$ cat config.mk
export PLATFORM = ihp-sg13g2
export DESIGN_NAME = bird_motion
export DESIGN_NICKNAME = d
export VERILOG_FILES = /design/src/rtl/bird_motion.sv
export SDC_FILE = /design/constraint.sdc
export NUM_CORES = 1
export LEC_CHECK = 0
export BUFFER_PORTS_ARGS = -buffer_cell sg13g2_buf_2
export CAP_MARGIN = 15
export CORE_MARGIN = 24
export CORE_UTILIZATION = 60
export DETAILED_ROUTE_END_ITERATION = 8
export PLACE_DENSITY = 0.92
export SLEW_MARGIN = 10
export SYNTH_ARGS = -nofsm -noshare
export SYNTH_HDL_FRONTEND = slang
export SYNTH_SLANG_ARGS = --single-unit
$ cat constraint.sdc
create_clock -name Clk -period 5 [get_ports Clk]
set_input_delay 1 -clock Clk [delete_from_list [all_inputs] [get_ports Clk]]
set_output_delay 1 -clock Clk [all_outputs]
set_load 0.01 [all_outputs]
$ cat src/rtl/bird_motion.sv
// ---------------------------------------------------------------------------
// bird_motion
//   Vertical motion engine for the flappy-bird sprite. Once per video frame
//   it applies gravity, flaps, ceiling and floor clamps, and tracks the game
//   state (READY / FLY / FALLEN).
//
// Ports
//   Clk         in   system clock, the only clock
//   Reset       in   synchronous active-high reset
//   frame_vs    in   raw VGA vsync (active low), asynchronous to Clk
//   keycode     in   two HID usage codes, [7:0] and [15:8]
//   BirdX       out  bird centre X (constant)
//   BirdY       out  bird centre Y
//   BirdS       out  bird half-size (constant)
//   Velocity    out  signed vertical velocity, pixels/frame, positive = down
//   game_state  out  00 READY, 01 FLY, 10 FALLEN
//   frame_tick  out  one-Clk pulse per frame (end of vsync pulse)
// ---------------------------------------------------------------------------
module bird_motion #(
  parameter logic [7:0] FLAP_KEY  = 8'h2C,
  parameter logic [9:0] BIRD_X0   = 10'd160,
  parameter logic [9:0] BIRD_Y0   = 10'd240,
  parameter logic [9:0] BIRD_SIZE = 10'd8,
  parameter int         GRAVITY   = 1,
  parameter int         FLAP_VEL  = -8,
  parameter int         VMAX      = 10,
  parameter logic [9:0] Y_MAX     = 10'd479
) (
  input  logic        Clk,
  input  logic        Reset,
  input  logic        frame_vs,
  input  logic [15:0] keycode,
  output logic [9:0]  BirdX,
  output logic [9:0]  BirdY,
  output logic [9:0]  BirdS,
  output logic [5:0]  Velocity,
  output logic [1:0]  game_state,
  output logic        frame_tick
);

  typedef enum logic [1:0] {
    ST_READY  = 2'b00,
    ST_FLY    = 2'b01,
    ST_FALLEN = 2'b10,
    ST_BAD    = 2'b11
  } state_t;

  localparam logic signed [10:0] C_GRAVITY  = 11'(GRAVITY);
  localparam logic signed [10:0] C_FLAP_VEL = 11'(FLAP_VEL);
  localparam logic signed [10:0] C_VMAX     = 11'(VMAX);
  localparam logic [9:0]         C_Y_FLOOR  = Y_MAX - BIRD_SIZE;
  localparam logic signed [10:0] C_TOP_S    = $signed({1'b0, BIRD_SIZE});
  localparam logic signed [10:0] C_FLOOR_S  = $signed({1'b0, C_Y_FLOOR});

  // frame sync / tick
  logic r_vs_meta;
  logic r_vs_sync;
  logic r_vs_prev;
  logic r_tick;

  // flap key tracking
  logic [1:0] w_key_hit;
  logic       w_key_any;
  logic       r_key_down;
  logic       r_key_prev;
  logic       r_flap_pend;
  logic       w_press;
  logic       w_consume;

  // motion state
  state_t     r_state;
  state_t     w_state_next;
  logic [9:0] r_bird_y;
  logic [9:0] w_bird_y_next;
  logic [5:0] r_vel;
  logic [5:0] w_vel_next;

  // FLY update datapath (11-bit signed so negative y and overflow are visible)
  logic signed [10:0] w_vel_ext;
  logic signed [10:0] w_vel_grav;
  logic signed [10:0] w_vel_fall;
  logic signed [10:0] w_vel_new;
  logic signed [10:0] w_y_new;
  state_t             w_fly_state;
  logic [9:0]         w_fly_y;
  logic [5:0]         w_fly_vel;
  logic               w_unused_bits;

  // -------------------------------------------------------------------------
  // vsync synchronizer. Flops reset high so a reset released while vsync is
  // idle (high) never produces a spurious tick. The tick is registered, which
  // puts it 3 Clk after the raw rising edge.
  // -------------------------------------------------------------------------
  always_ff @(posedge Clk) begin
    if (Reset) begin
      r_vs_meta <= 1'b1;
      r_vs_sync <= 1'b1;
      r_vs_prev <= 1'b1;
      r_tick    <= 1'b0;
    end else begin
      r_vs_meta <= frame_vs;
      r_vs_sync <= r_vs_meta;
      r_vs_prev <= r_vs_sync;
      r_tick    <= r_vs_sync & ~r_vs_prev;
    end
  end

  // -------------------------------------------------------------------------
  // flap key: either keycode slot may carry the flap usage code
  // -------------------------------------------------------------------------
  genvar gi;
  generate
    for (gi = 0; gi < 2; gi++) begin : g_key_slot
      assign w_key_hit[gi] = (keycode[gi*8 +: 8] == FLAP_KEY);
    end
  endgenerate

  assign w_key_any = |w_key_hit;
  assign w_press   = r_key_down & ~r_key_prev;
  // every legal state consumes a pending flap on a tick
  assign w_consume = r_tick & r_flap_pend & (r_state != ST_BAD);

  always_ff @(posedge Clk) begin
    if (Reset) begin
      r_key_down  <= 1'b0;
      r_key_prev  <= 1'b0;
      r_flap_pend <= 1'b0;
    end else begin
      r_key_down <= w_key_any;
      r_key_prev <= r_key_down;
      // a new press wins over consumption so a press landing on the
      // consuming tick is kept for the following frame
      if (w_press) begin
        r_flap_pend <= 1'b1;
      end else if (w_consume) begin
        r_flap_pend <= 1'b0;
      end
    end
  end

  // -------------------------------------------------------------------------
  // FLY update: new velocity, new position, then ceiling/floor clamp
  // -------------------------------------------------------------------------
  assign w_vel_ext  = {{5{r_vel[5]}}, r_vel};
  assign w_vel_grav = w_vel_ext + C_GRAVITY;
  assign w_vel_fall = (w_vel_grav > C_VMAX) ? C_VMAX : w_vel_grav;
  assign w_vel_new  = r_flap_pend ? C_FLAP_VEL : w_vel_fall;
  assign w_y_new    = $signed({1'b0, r_bird_y}) + w_vel_new;

  // upper bits are only needed for the signed range compares
  assign w_unused_bits = ^{w_vel_new[10:6], w_y_new[10]};

  always_comb begin
    w_fly_state = ST_FLY;
    w_fly_y     = w_y_new[9:0];
    w_fly_vel   = w_vel_new[5:0];
    if (w_y_new < C_TOP_S) begin
      w_fly_y   = BIRD_SIZE;
      w_fly_vel = '0;
    end else if (w_y_new > C_FLOOR_S) begin
      w_fly_y     = C_Y_FLOOR;
      w_fly_vel   = '0;
      w_fly_state = ST_FALLEN;
    end
  end

  // -------------------------------------------------------------------------
  // game FSM: next-state and position/velocity
  // -------------------------------------------------------------------------
  always_comb begin
    w_state_next  = r_state;
    w_bird_y_next = r_bird_y;
    w_vel_next    = r_vel;
    case (r_state)
      ST_READY: begin
        w_bird_y_next = BIRD_Y0;
        w_vel_next    = '0;
        // the launching flap is applied in the same tick
        if (r_tick && r_flap_pend) begin
          w_state_next  = w_fly_state;
          w_bird_y_next = w_fly_y;
          w_vel_next    = w_fly_vel;
        end
      end
      ST_FLY: begin
        if (r_tick) begin
          w_state_next  = w_fly_state;
          w_bird_y_next = w_fly_y;
          w_vel_next    = w_fly_vel;
        end
      end
      ST_FALLEN: begin
        if (r_tick && r_flap_pend) begin
          w_state_next  = ST_READY;
          w_bird_y_next = BIRD_Y0;
          w_vel_next    = '0;
        end
      end
      default: begin
        // illegal encoding: recover immediately, no tick needed
        w_state_next  = ST_READY;
        w_bird_y_next = BIRD_Y0;
        w_vel_next    = '0;
      end
    endcase
  end

  always_ff @(posedge Clk) begin
    if (Reset) begin
      r_state  <= ST_READY;
      r_bird_y <= BIRD_Y0;
      r_vel    <= '0;
    end else begin
      r_state  <= w_state_next;
      r_bird_y <= w_bird_y_next;
      r_vel    <= w_vel_next;
    end
  end

  assign BirdX      = BIRD_X0;
  assign BirdS      = BIRD_SIZE;
  assign BirdY      = r_bird_y;
  assign Velocity   = r_vel;
  assign game_state = r_state;
  assign frame_tick = r_tick;

endmodule

==> out/results.tsv, run 1 <==
stage	metric	value	unit
status	run_status	complete, no violations	
cells_and_area	layout_cell_share_with_drive_strength_beyond_1	12.1	%
placement	io_buffers	36	
timing	setup_repair_after_global_routing_missed_its_margin	false	
detailed_routing	antenna_violating_nets_post_route	0	
yosys	ys_seq_elements	24	
floorplanning	fp.dieH	128	um
clocking	tritoncts	built	
yosys	post_synth.cell_area_avg	12.3	um^2
placement	placedInstanceArea	4360	um^2
placement	gpl.final_weighted_congestion	0.554	
worst_hold_path	hold_path_startpoint	r_vs_prev	
detailed_routing	detail_route.drc_violations	0	
worst_hold_path	holdPathEnd	frame_tick	
clocking	cts-htree-levels	2	
placement	hpwlAfterDp	7380	um
floorplanning	tapcell.inserted	0	
yosys	synth-warning-count	1	
worst_setup_path	regToRegEndpoint	Velocity[2]	
clocking	latest_clock_arrival_within_the_worst_skew_pair	190	ps
clocking	cts_hold_buffers	0	
cells_and_area	most-common-layout-cells	sg13g2_buf_2, sg13g2_nand2_1, sg13g2_tiehi, sg13g2_o21ai_1, sg13g2_dfrbpq_1	
cells_and_area	area.sequential	1180	um^2
floorplanning	dieWidth	128	um
global_route	grt_residual_overflow	0	
detailed_routing	tritonroute_pass_1_iters	4	
cells_and_area	layout_commonest_cell	sg13g2_buf_2	
clocking	cts_buffers	5	
timing	setup-tns-final	0	ps
global_route	via_count_of_the_first_global_routing_pass	2257	
yosys	synth_ff_type	sg13g2_dfrbpq_1	
detailed_routing	totalWireLength	8940	um
placement	dp.cells	375	
cells_and_area	post_layout_nonfiller_instances	380	
clocking	cts-resized-gates	0	
detailed_routing	post_drt_via_cell_ratio	6.12	
timing	finalCriticalPeriod	2650	ps
timing	worst_clock_skew	4.43	ps
global_route	grt_max_degree	9	
yosys	synthDistinctLibCells	33	
yosys	synthesis.instances	314	
flow_run	maxCapViolations	0	
timing	post-route-period-util	53.1	%
worst_setup_path	largest_fanout_of_any_net_on_the_critical_path	8	
pwr	irDropWorstVdd	1.34	mV
worst_setup_path	category_of_the_most_critical_setup_path	register to register	
cells_and_area	synthToLayoutAreaGrowth	14.6	%
timing	max_slew_margin	83.8	%
floorplanning	die_area	16500	um^2
clocking	cts_max_path_buffers	2	
detailed_routing	route.metal3.wl	3760	um
floorplanning	placeableCoreArea	6060	um^2
detailed_routing	metal2Wirelength	4610	um
worst_setup_path	r2r_start	Velocity[2]	
cells_and_area	design.final.nets	401	
detailed_routing	drt_first_iter_violations	213	
floorplanning	fp-row-count	20	
global_route	grt_pass1_wl	14200	um
timing	setup_viol	0	
cells_and_area	antenna-diode-count	0	
worst_setup_path	end_kind	register	
worst_hold_path	whs_path_depth	1	
timing	max_slew_violation_count	0	
yosys	mappedNetlistArea	3870	um^2
worst_setup_path	critPathRequiredTime	5060	ps
clocking	cts.sink_count	24	
detailed_routing	detailroute.wirelength.metal4	576	um
timing	final-hold-violation-count	0	
pwr	power	0.342	mW
worst_hold_path	worstHoldPathType	register to register	
cells_and_area	final_core_utilization	73.2	%
worst_setup_path	setup.worst_path.start_class	register	
timing	max_freq	377	MHz
floorplanning	io-pin-count	58	
clocking	cts_root_buffer	sg13g2_buf_4	
clocking	clk_pin_slew_worst_paths	40	ps
cells_and_area	filler_cell_count	304	
floorplanning	floorplan.initialDensity	63.8	%
worst_setup_path	r2r_depth	12	
detailed_routing	top_layer_used	Metal4	
worst_setup_path	setup.reg_to_reg.worst_slack	2350	ps
pwr	static-leakage-power	122	nW
clocking	cts_setup_buffers	0	
worst_setup_path	worstPathArrival	2710	ps
cells_and_area	multi_input_logic_area	2320	um^2
timing	timing_worst_slew_pin_value	406	ps
yosys	seq_area_frac_synth	30.4	%
pwr	pwr_density_cell	77.2	nW/um^2
detailed_routing	dr_total_vias	2325	
detailed_routing	route.detailed.wl_per_inst	23.5	um
cells_and_area	fin_area	4430	um^2
global_route	global_route.usage.total	7.56	%
global_route	initial_antenna_violation_count	0	
timing	drv_fanout	0	
where the power goes:
part | internal (mW) | switching, mW
Combinational | 0.00486 | 0.00900
Clock | 0.0368 | 0.0382
Sequential | 0.253 | 0.000271
Total | 0.295 | 0.0475
sequential cells by signal, indices dropped and copies added (netlist names):
register     count
Velocity         6
frame_tick       1
game_state       2
BirdY            9
r_vs_sync        1
r_vs_prev        1
r_flap_pend      1
r_key_prev       1
r_vs_meta        1
r_key_down       1
metrics by stage:
step / setup slack, ps / hold slack, ps
after floorplan: 2980 / 222
after global placement: 2600 / 228
after detailed placement: 2440 / 234
after CTS: 2430 / 246
after global routing: 2130 / 257
final: 2350 / 243
synth_stat cells (5+ instances only):
| cell type | number | area, um^2 |
|---|---|---|
| sg13g2_nand4_1 | 14 | 152 |
| sg13g2_and2_1 | 7 | 63.5 |
| sg13g2_nor4_1 | 6 | 65.3 |
| sg13g2_inv_1 | 14 | 76.2 |
| sg13g2_o21ai_1 | 26 | 236 |
| sg13g2_a22oi_1 | 10 | 108 |
| sg13g2_nand3_1 | 17 | 154 |
| sg13g2_and4_1 | 5 | 72.6 |
| sg13g2_buf_1 | 32 | 232 |
| sg13g2_nor3_1 | 13 | 118 |
| sg13g2_a21oi_1 | 18 | 163 |
| sg13g2_and3_1 | 5 | 63.5 |
| sg13g2_or2_1 | 6 | 54.4 |
| sg13g2_a21o_1 | 6 | 76.2 |
| sg13g2_dfrbpq_1 | 24 | 1180 |
| sg13g2_nor2_1 | 20 | 145 |
| sg13g2_nor2b_1 | 12 | 109 |
| sg13g2_nand2_1 | 35 | 254 |
| sg13g2_a221oi_1 | 8 | 116 |
| sg13g2_mux2_1 | 5 | 90.7 |
| sg13g2_nand2b_1 | 8 | 72.6 |
cell families after synthesis:
| kind of cell | Yosys count | share of synthesized area (%) |
|---|---|---|
| XOR/XNOR | 4 | 1.50 |
| other | 2 | 0.375 |
| AO/OA/AOI/OAI | 68 | 18.1 |
| flip-flops | 24 | 30.4 |
| AND/OR/NAND/NOR | 160 | 38.0 |
| multiplexers | 5 | 2.35 |
| buffers and inverters | 51 | 9.29 |
how the worst max path moves through the flow:
stage / slack (ps) / end / cells after the start / startpoint
after global placement: 2600 / Velocity[5] / 12 / Velocity[2]
after CTS: 2430 / Velocity[2] / 12 / Velocity[2]
final: 2350 / Velocity[2] / 12 / Velocity[2]
after floorplan: 2980 / BirdY[4] / 11 / Velocity[3]
after detailed placement: 2440 / Velocity[2] / 12 / Velocity[2]
after global routing: 2130 / Velocity[2] / 12 / Velocity[2]
per-layer routing:
metal | GRT usage, % | vias up
Metal5 | 0 | -
Metal1 | - | 1196
Metal2 | 20.2 | 1016
Metal4 | 0.0573 | 0
Metal3 | 11.1 | 113
area by class of cell:
cell class                 instances  share of cell area [%]
sequential                        24                    26.5
multi-input combinational        237                    52.3
timing repair buffer              55                    10.5
inverter                          14                    1.72
tie                               45                    7.36
clock buffer                       5                    1.64
critical path, stage by stage (launching register included):
cell and delay [ps]:
sg13g2_dfrbpq_1 250, sg13g2_and2_1 110, sg13g2_a221oi_1 370, sg13g2_nand3_1 290, sg13g2_and4_1 160, sg13g2_o21ai_1 240
sg13g2_and3_1 200, sg13g2_nor4_1 50, sg13g2_a22oi_1 210, sg13g2_buf_1 220, sg13g2_and2_2 180, sg13g2_nand4_1 120
sg13g2_a21oi_1 120
Power figures use the tool's default switching activity.
==> run 2: changes to the inputs <==
--- a/config.mk
+++ b/config.mk
@@ -8,9 +8,9 @@
 export BUFFER_PORTS_ARGS = -buffer_cell sg13g2_buf_2
 export CAP_MARGIN = 15
 export CORE_MARGIN = 24
-export CORE_UTILIZATION = 60
+export CORE_UTILIZATION = 56
 export DETAILED_ROUTE_END_ITERATION = 8
-export PLACE_DENSITY = 0.92
+export PLACE_DENSITY = 0.87
 export SLEW_MARGIN = 10
 export SYNTH_ARGS = -nofsm -noshare
 export SYNTH_HDL_FRONTEND = slang
==> constraint.sdc (replaced) <==
create_clock -name Clk -period 2.7 [get_ports Clk]
set_input_delay 0.54 -clock Clk [delete_from_list [all_inputs] [get_ports Clk]]
set_output_delay 0.54 -clock Clk [all_outputs]
set_load 0.01 [all_outputs]
==> out/results.tsv, run 2 (synthesized netlist as in run 1, its figures left out) <==
stage	metric	value	unit	change
clocking	cts_max_path_buffers	2		unchanged
timing	max_freq	410	MHz	was 377 MHz
cells_and_area	final_core_utilization	67.5	%	was 73.2%
flow_run	maxCapViolations	0		unchanged
timing	drv_fanout	0		unchanged
timing	setup_repair_after_global_routing_missed_its_margin	false		unchanged
timing	final-hold-violation-count	0		unchanged
worst_setup_path	gate_family_responsible_for_the_most_delay_along_the_worst_path	compound AO/OA/AOI/OAI gates		was simple AND/OR/NAND/NOR gates
worst_setup_path	worstPathArrival	2500	ps	was 2710 ps
pwr	static-leakage-power	147	nW	was 122 nW
worst_setup_path	worst_path_max_delay_cell	sg13g2_dfrbpq_1		was sg13g2_a221oi_1
global_route	via_count_of_the_first_global_routing_pass	2369		was 2257
floorplanning	io-pin-count	58		unchanged
placement	gpl.final_weighted_congestion	0.548		was 0.554
clocking	clk_pin_slew_worst_paths	50	ps	was 40 ps
timing	timing_worst_slew_pin_value	316	ps	was 406 ps
worst_setup_path	end_kind	register		unchanged
timing	worst_clock_skew	6.02	ps	was 4.43 ps
clocking	cts_buffers	5		unchanged
global_route	grt_pass1_wl	14600	um	was 14200 um
worst_setup_path	critical_path_s_most_frequent_cell	sg13g2_o21ai_1		
floorplanning	tapcell.inserted	0		unchanged
pwr	irDropWorstVdd	2.77	mV	was 1.34 mV
clocking	cts-htree-levels	2		unchanged
placement	hpwlAfterDp	7440	um	was 7380 um
worst_hold_path	worstHoldPathType	register to register		unchanged
clocking	cts.sink_count	24		unchanged
pwr	power	0.636	mW	was 0.342 mW
cells_and_area	layout_commonest_cell	sg13g2_buf_2		unchanged
timing	final_layout_worst_hold_slack	232	ps	was 243 ps
timing	max_slew_violation_count	0		unchanged
clocking	latest_clock_arrival_within_the_worst_skew_pair	190	ps	about the same
clocking	cts-resized-gates	0		unchanged
cells_and_area	design.final.nets	403		was 401
placement	io_buffers	36		unchanged
cells_and_area	largest_register_ff_count	9		unchanged
global_route	grt_max_degree	9		unchanged
cells_and_area	synthToLayoutAreaGrowth	15.1	%	was 14.6%
clocking	cts_setup_buffers	0		unchanged
floorplanning	fp.dieH	131	um	was 128 um
worst_setup_path	category_of_the_most_critical_setup_path	register to register		unchanged
status	run_status	complete, no violations		unchanged
timing	setup-tns-final	0	ps	unchanged
worst_setup_path	largest_fanout_of_any_net_on_the_critical_path	8		unchanged
worst_setup_path	crit_chain	buf_1, nor3_1, nor3_1, o21ai_1, and4_1, o21ai_1, a21oi_1, nor4_1, a22oi_1, buf_1, o21ai_1, nand2_1, o21ai_1		was and2_1, a221oi_1, nand3_1, and4_1, o21ai_1, and3_1, nor4_1, a22oi_1, buf_1, and2_2, nand4_1, a21oi_1
placement	place_worst_setup_slack	306	ps	was 2440 ps
timing	max_slew_margin	87.4	%	was 83.8%
clocking	cts_root_buffer	sg13g2_buf_4		unchanged
detailed_routing	tritonroute_pass_1_iters	5		was 4
detailed_routing	drt_first_iter_violations	251		was 213
timing	setup_viol	0		unchanged
clocking	tritoncts	built		unchanged
detailed_routing	dr_total_vias	2357		was 2325
timing	finalCriticalPeriod	2440	ps	was 2650 ps
floorplanning	dieWidth	131	um	was 128 um
floorplanning	fp-row-count	21		was 20
floorplanning	die_area	17200	um^2	was 16500 um^2
detailed_routing	detail_route.drc_violations	0		unchanged
pwr	pwr_density_cell	143	nW/um^2	was 77.2 nW/um^2
cells_and_area	layout_cell_share_with_drive_strength_beyond_1	12.3	%	was 12.1%
worst_setup_path	critPathRequiredTime	2770	ps	was 5060 ps
floorplanning	floorplan.initialDensity	58.7	%	was 63.8%
detailed_routing	detailroute.wirelength.metal4	498	um	was 576 um
cells_and_area	most-common-layout-cells	sg13g2_buf_2, sg13g2_nand2_1, sg13g2_tiehi, sg13g2_o21ai_1, sg13g2_dfrbpq_1		unchanged
detailed_routing	route.detailed.wl_per_inst	23.2	um	was 23.5 um
detailed_routing	post_drt_via_cell_ratio	6.17		was 6.12
timing	final_setup_slack_of_the_worst_path	261	ps	was 2350 ps
global_route	grt_residual_overflow	0		unchanged
floorplanning	placeableCoreArea	6590	um^2	was 6060 um^2
detailed_routing	totalWireLength	8850	um	was 8940 um
worst_setup_path	setup.worst_path.start_class	register		unchanged
worst_setup_path	critical_path.n_buffers_inverters	2		was 1
detailed_routing	metal2Wirelength	4420	um	was 4610 um
global_route	global_route.usage.total	7.18	%	was 7.56%
clocking	cts_hold_buffers	0		unchanged
detailed_routing	route.metal3.wl	3920	um	was 3760 um
global_route	initial_antenna_violation_count	0		unchanged
cells_and_area	antenna-diode-count	0		unchanged
worst_setup_path	cp_slowest_stage_delay	250	ps	was 370 ps
timing	post-route-period-util	90.3	%	was 53.1%
detailed_routing	antenna_violating_nets_post_route	0		unchanged
run 2: cell count changes in the layout (fill, tap and decap cells not counted), sizes merged:
cell,delta
buf,+2
run 2: cell type report:
| type | instances | area (um^2) |
|---|---|---|
| multi-input cells | 237 | 2320 |
| fillers | 380 | 2140 |
| flip-flops and latches | 24 | 1180 |
| repair buffers | 57 | 481 |
| tie cells | 45 | 327 |
| inverters | 14 | 76.2 |
| clock buffers | 5 | 72.6 |
run 2: worst reg2reg max path, delay by kind of cell, from the launching register on:
| kind | cells | stage delay (ps) |
|---|---|---|
| AOI/OAI and AO/OA | 6 | 950 |
| and+or+nand+nor | 5 | 770 |
| buffers and inverters | 2 | 350 |
| DFF | 1 | 250 |
run 2: routing by layer:
layer,up-vias,global-route usage [%],share of wire (%)
Metal5,-,0,0.079
Metal1,1207,-,-
Metal3,103,11.3,44
Metal2,1045,18.0,50
Metal4,2,0.239,5.6
run 2: path summary, 6_finish.rpt:
kind                     from    endpoint  slack, ps  cells after the start
hold reg to reg     r_vs_prev  frame_tick        230                      1
setup reg to reg  Velocity[1]    BirdY[1]        260                     13
hold / removal      r_vs_prev  frame_tick        230                      1
setup / recovery  Velocity[1]    BirdY[1]        260                     13
run 2: per-stage QoR:
step	cells	instance area, um^2
CTS	379	4430
global route	382	4450
global placement	374	4350
floorplan	357	4180
detailed placement	374	4350
finish	382	4450
run 2: power by group:
part | switching, mW | internal (mW)
logic | 0.0168 | 0.00900
clock network | 0.0728 | 0.0683
registers | 0.000461 | 0.469
==> run 3: changes to the inputs <==
--- a/config.mk
+++ b/config.mk
@@ -7,10 +7,13 @@
 export LEC_CHECK = 0
 export BUFFER_PORTS_ARGS = -buffer_cell sg13g2_buf_2
 export CAP_MARGIN = 15
+export CELL_PAD_IN_SITES_DETAIL_PLACEMENT = 0
+export CELL_PAD_IN_SITES_GLOBAL_PLACEMENT = 1
+export CORE_ASPECT_RATIO = 2
 export CORE_MARGIN = 24
-export CORE_UTILIZATION = 56
+export CORE_UTILIZATION = 41
 export DETAILED_ROUTE_END_ITERATION = 8
-export PLACE_DENSITY = 0.87
+export PLACE_DENSITY = 0.86
 export SLEW_MARGIN = 10
 export SYNTH_ARGS = -nofsm -noshare
 export SYNTH_HDL_FRONTEND = slang
==> out/results.tsv, run 3 (synthesized netlist as in run 1, its figures left out) <==
stage	metric	value	unit	change
detailed_routing	drt_first_iter_violations	224		was 251
cells_and_area	final_core_utilization	49.6	%	was 67.5%
detailed_routing	route.metal3.wl	3800	um	was 3920 um
clocking	tritoncts	built		unchanged
floorplanning	tapcell.inserted	0		unchanged
clocking	clk_pin_slew_worst_paths	50	ps	about the same
clocking	latest_clock_arrival_within_the_worst_skew_pair	200	ps	was 190 ps
timing	final_layout_worst_hold_slack	242	ps	was 232 ps
clocking	cts-resized-gates	0		unchanged
floorplanning	fp.dieH	185	um	was 131 um
worst_setup_path	critical_path_s_most_frequent_cell	sg13g2_o21ai_1		unchanged
worst_setup_path	worst_path_max_delay_cell	sg13g2_mux2_1		was sg13g2_dfrbpq_1
floorplanning	fp-row-count	35		was 21
global_route	global_route.usage.total	6.64	%	was 7.18%
clocking	cts-htree-levels	2		unchanged
placement	io_buffers	36		unchanged
worst_setup_path	setup.worst_path.start_class	register		unchanged
cells_and_area	layout_commonest_cell	sg13g2_buf_2		unchanged
placement	hpwlAfterDp	8470	um	was 7440 um
cells_and_area	most-common-layout-cells	sg13g2_buf_2, sg13g2_nand2_1, sg13g2_tiehi, sg13g2_o21ai_1, sg13g2_buf_1		was sg13g2_buf_2, sg13g2_nand2_1, sg13g2_tiehi, sg13g2_o21ai_1, sg13g2_dfrbpq_1
detailed_routing	post_drt_via_cell_ratio	6.40		was 6.17
worst_setup_path	worstPathArrival	2520	ps	was 2500 ps
detailed_routing	detailroute.wirelength.metal4	1030	um	was 498 um
pwr	irDropWorstVdd	2.84	mV	was 2.77 mV
floorplanning	dieWidth	117	um	was 131 um
timing	max_slew_violation_count	0		unchanged
global_route	via_count_of_the_first_global_routing_pass	2305		was 2369
clocking	cts_hold_buffers	0		unchanged
placement	place_worst_setup_slack	199	ps	was 306 ps
detailed_routing	totalWireLength	10300	um	was 8850 um
flow_run	maxCapViolations	0		unchanged
floorplanning	io-pin-count	58		unchanged
cells_and_area	design.final.nets	410		was 403
clocking	cts_max_path_buffers	2		unchanged
global_route	grt_max_degree	9		unchanged
placement	dp.cells	376		was 374
detailed_routing	detail_route.drc_violations	0		unchanged
status	run_status	complete, no violations		unchanged
timing	max_slew_margin	87.0	%	was 87.4%
floorplanning	placeableCoreArea	9080	um^2	was 6590 um^2
timing	worst_clock_skew	7.79	ps	was 6.02 ps
clocking	cts_root_buffer	sg13g2_buf_4		unchanged
timing	final_setup_slack_of_the_worst_path	246	ps	was 261 ps
timing	timing_worst_slew_pin_value	327	ps	was 316 ps
detailed_routing	route.detailed.wl_per_inst	26.4	um	was 23.2 um
timing	finalCriticalPeriod	2450	ps	was 2440 ps
floorplanning	floorplan.initialDensity	42.6	%	was 58.7%
worst_setup_path	critPathRequiredTime	2770	ps	about the same
timing	post-route-period-util	90.9	%	was 90.3%
global_route	grt_residual_overflow	0		unchanged
global_route	grt_pass1_wl	15800	um	was 14600 um
detailed_routing	antenna_violating_nets_post_route	0		unchanged
cells_and_area	layout_cell_share_with_drive_strength_beyond_1	12.3	%	about the same
clocking	cts_buffers	5		unchanged
worst_setup_path	largest_fanout_of_any_net_on_the_critical_path	8		unchanged
timing	drv_fanout	0		unchanged
worst_hold_path	worstHoldPathType	register to register		unchanged
cells_and_area	antenna-diode-count	0		unchanged
detailed_routing	dr_total_vias	2488		was 2357
cells_and_area	post_layout_nonfiller_instances	389		was 382
pwr	pwr_density_cell	143	nW/um^2	about the same
clocking	cts.sink_count	24		unchanged
worst_setup_path	crit_chain	buf_1, and4_1, mux2_1, o21ai_1, buf_2, nor2b_1, a221oi_1, buf_2, o21ai_1, nor4_1, a22oi_1, buf_1, o21ai_1, nor2b_1		was buf_1, nor3_1, nor3_1, o21ai_1, and4_1, o21ai_1, a21oi_1, nor4_1, a22oi_1, buf_1, o21ai_1, nand2_1, o21ai_1
worst_setup_path	end_kind	register		unchanged
cells_and_area	synthToLayoutAreaGrowth	16.4	%	was 15.1%
floorplanning	die_area	21600	um^2	was 17200 um^2
timing	max_freq	407	MHz	was 410 MHz
worst_setup_path	setup.reg_to_reg.worst_slack	250	ps	was 260 ps
global_route	initial_antenna_violation_count	0		unchanged
worst_setup_path	cp_slowest_stage_delay	280	ps	was 250 ps
timing	final-hold-violation-count	0		unchanged
cells_and_area	largest_register_ff_count	9		unchanged
detailed_routing	metal2Wirelength	5430	um	was 4420 um
worst_setup_path	category_of_the_most_critical_setup_path	register to register		unchanged
detailed_routing	tritonroute_pass_1_iters	5		unchanged
timing	setup_viol	0		unchanged
pwr	power	0.645	mW	was 0.636 mW
pwr	static-leakage-power	295	nW	was 147 nW
placement	gpl.final_weighted_congestion	0.572		was 0.548
run 3: cell count changes in the layout (fill, tap and decap cells not counted), sizes merged:
cell / change
buf: +7
run 3: timing repair:
| action | CTS | global route |
|---|---|---|
| setup buffers | 0 | 8 |
| endpoints found under the hold margin | 0 | 0 |
| setup endpoints to repair | 0 | 13 |
run 3: path summary, 6_finish.rpt:
check / start / to / cells past startpoint
max: Velocity[1] / game_state[1] / 14
min: r_vs_prev / frame_tick / 1
max reg2reg: Velocity[1] / game_state[1] / 14
min reg2reg: r_vs_prev / frame_tick / 1
run 3: through the flow:
step / cell area (um^2) / setup TNS (ps)
final: 4500 / 0
after global routing: 4500 / -10.3
after CTS: 4440 / 0
after detailed placement: 4370 / 0
after global placement: 4370 / 0
after floorplan: 4180 / 0
run 3: critical path, delay by kind of cell (launching register included):
| kind | cells | cell delay [ps] |
|---|---|---|
| simple gates | 4 | 560 |
| mux | 1 | 280 |
| compound gates | 5 | 620 |
| buf+inv | 4 | 610 |
| flops | 1 | 260 |
run 3: report_power, final:
group	switching (mW)	total [mW]	internal (mW)
registers	0.000540	0.469	0.468
clock network	0.0813	0.150	0.0685
logic	0.0173	0.0267	0.00939
run 3: area by class of cell:
type,count,area (um^2)
tie,45,327
sequential,24,1180
timing repair buffer,64,533
clock buffer,5,72.6
fill,595,4580
inverter,14,76.2
multi-input combinational,237,2320
run 3: per-layer routing:
| metal | share of wire, % | global-route usage (%) | vias up |
|---|---|---|---|
| Metal1 | - | - | 1214 |
| Metal2 | 53 | 19.1 | 1136 |
| Metal3 | 37 | 8.10 | 138 |
| Metal4 | 10 | 1.04 | 0 |
| Metal5 | 0 | 0 | - |
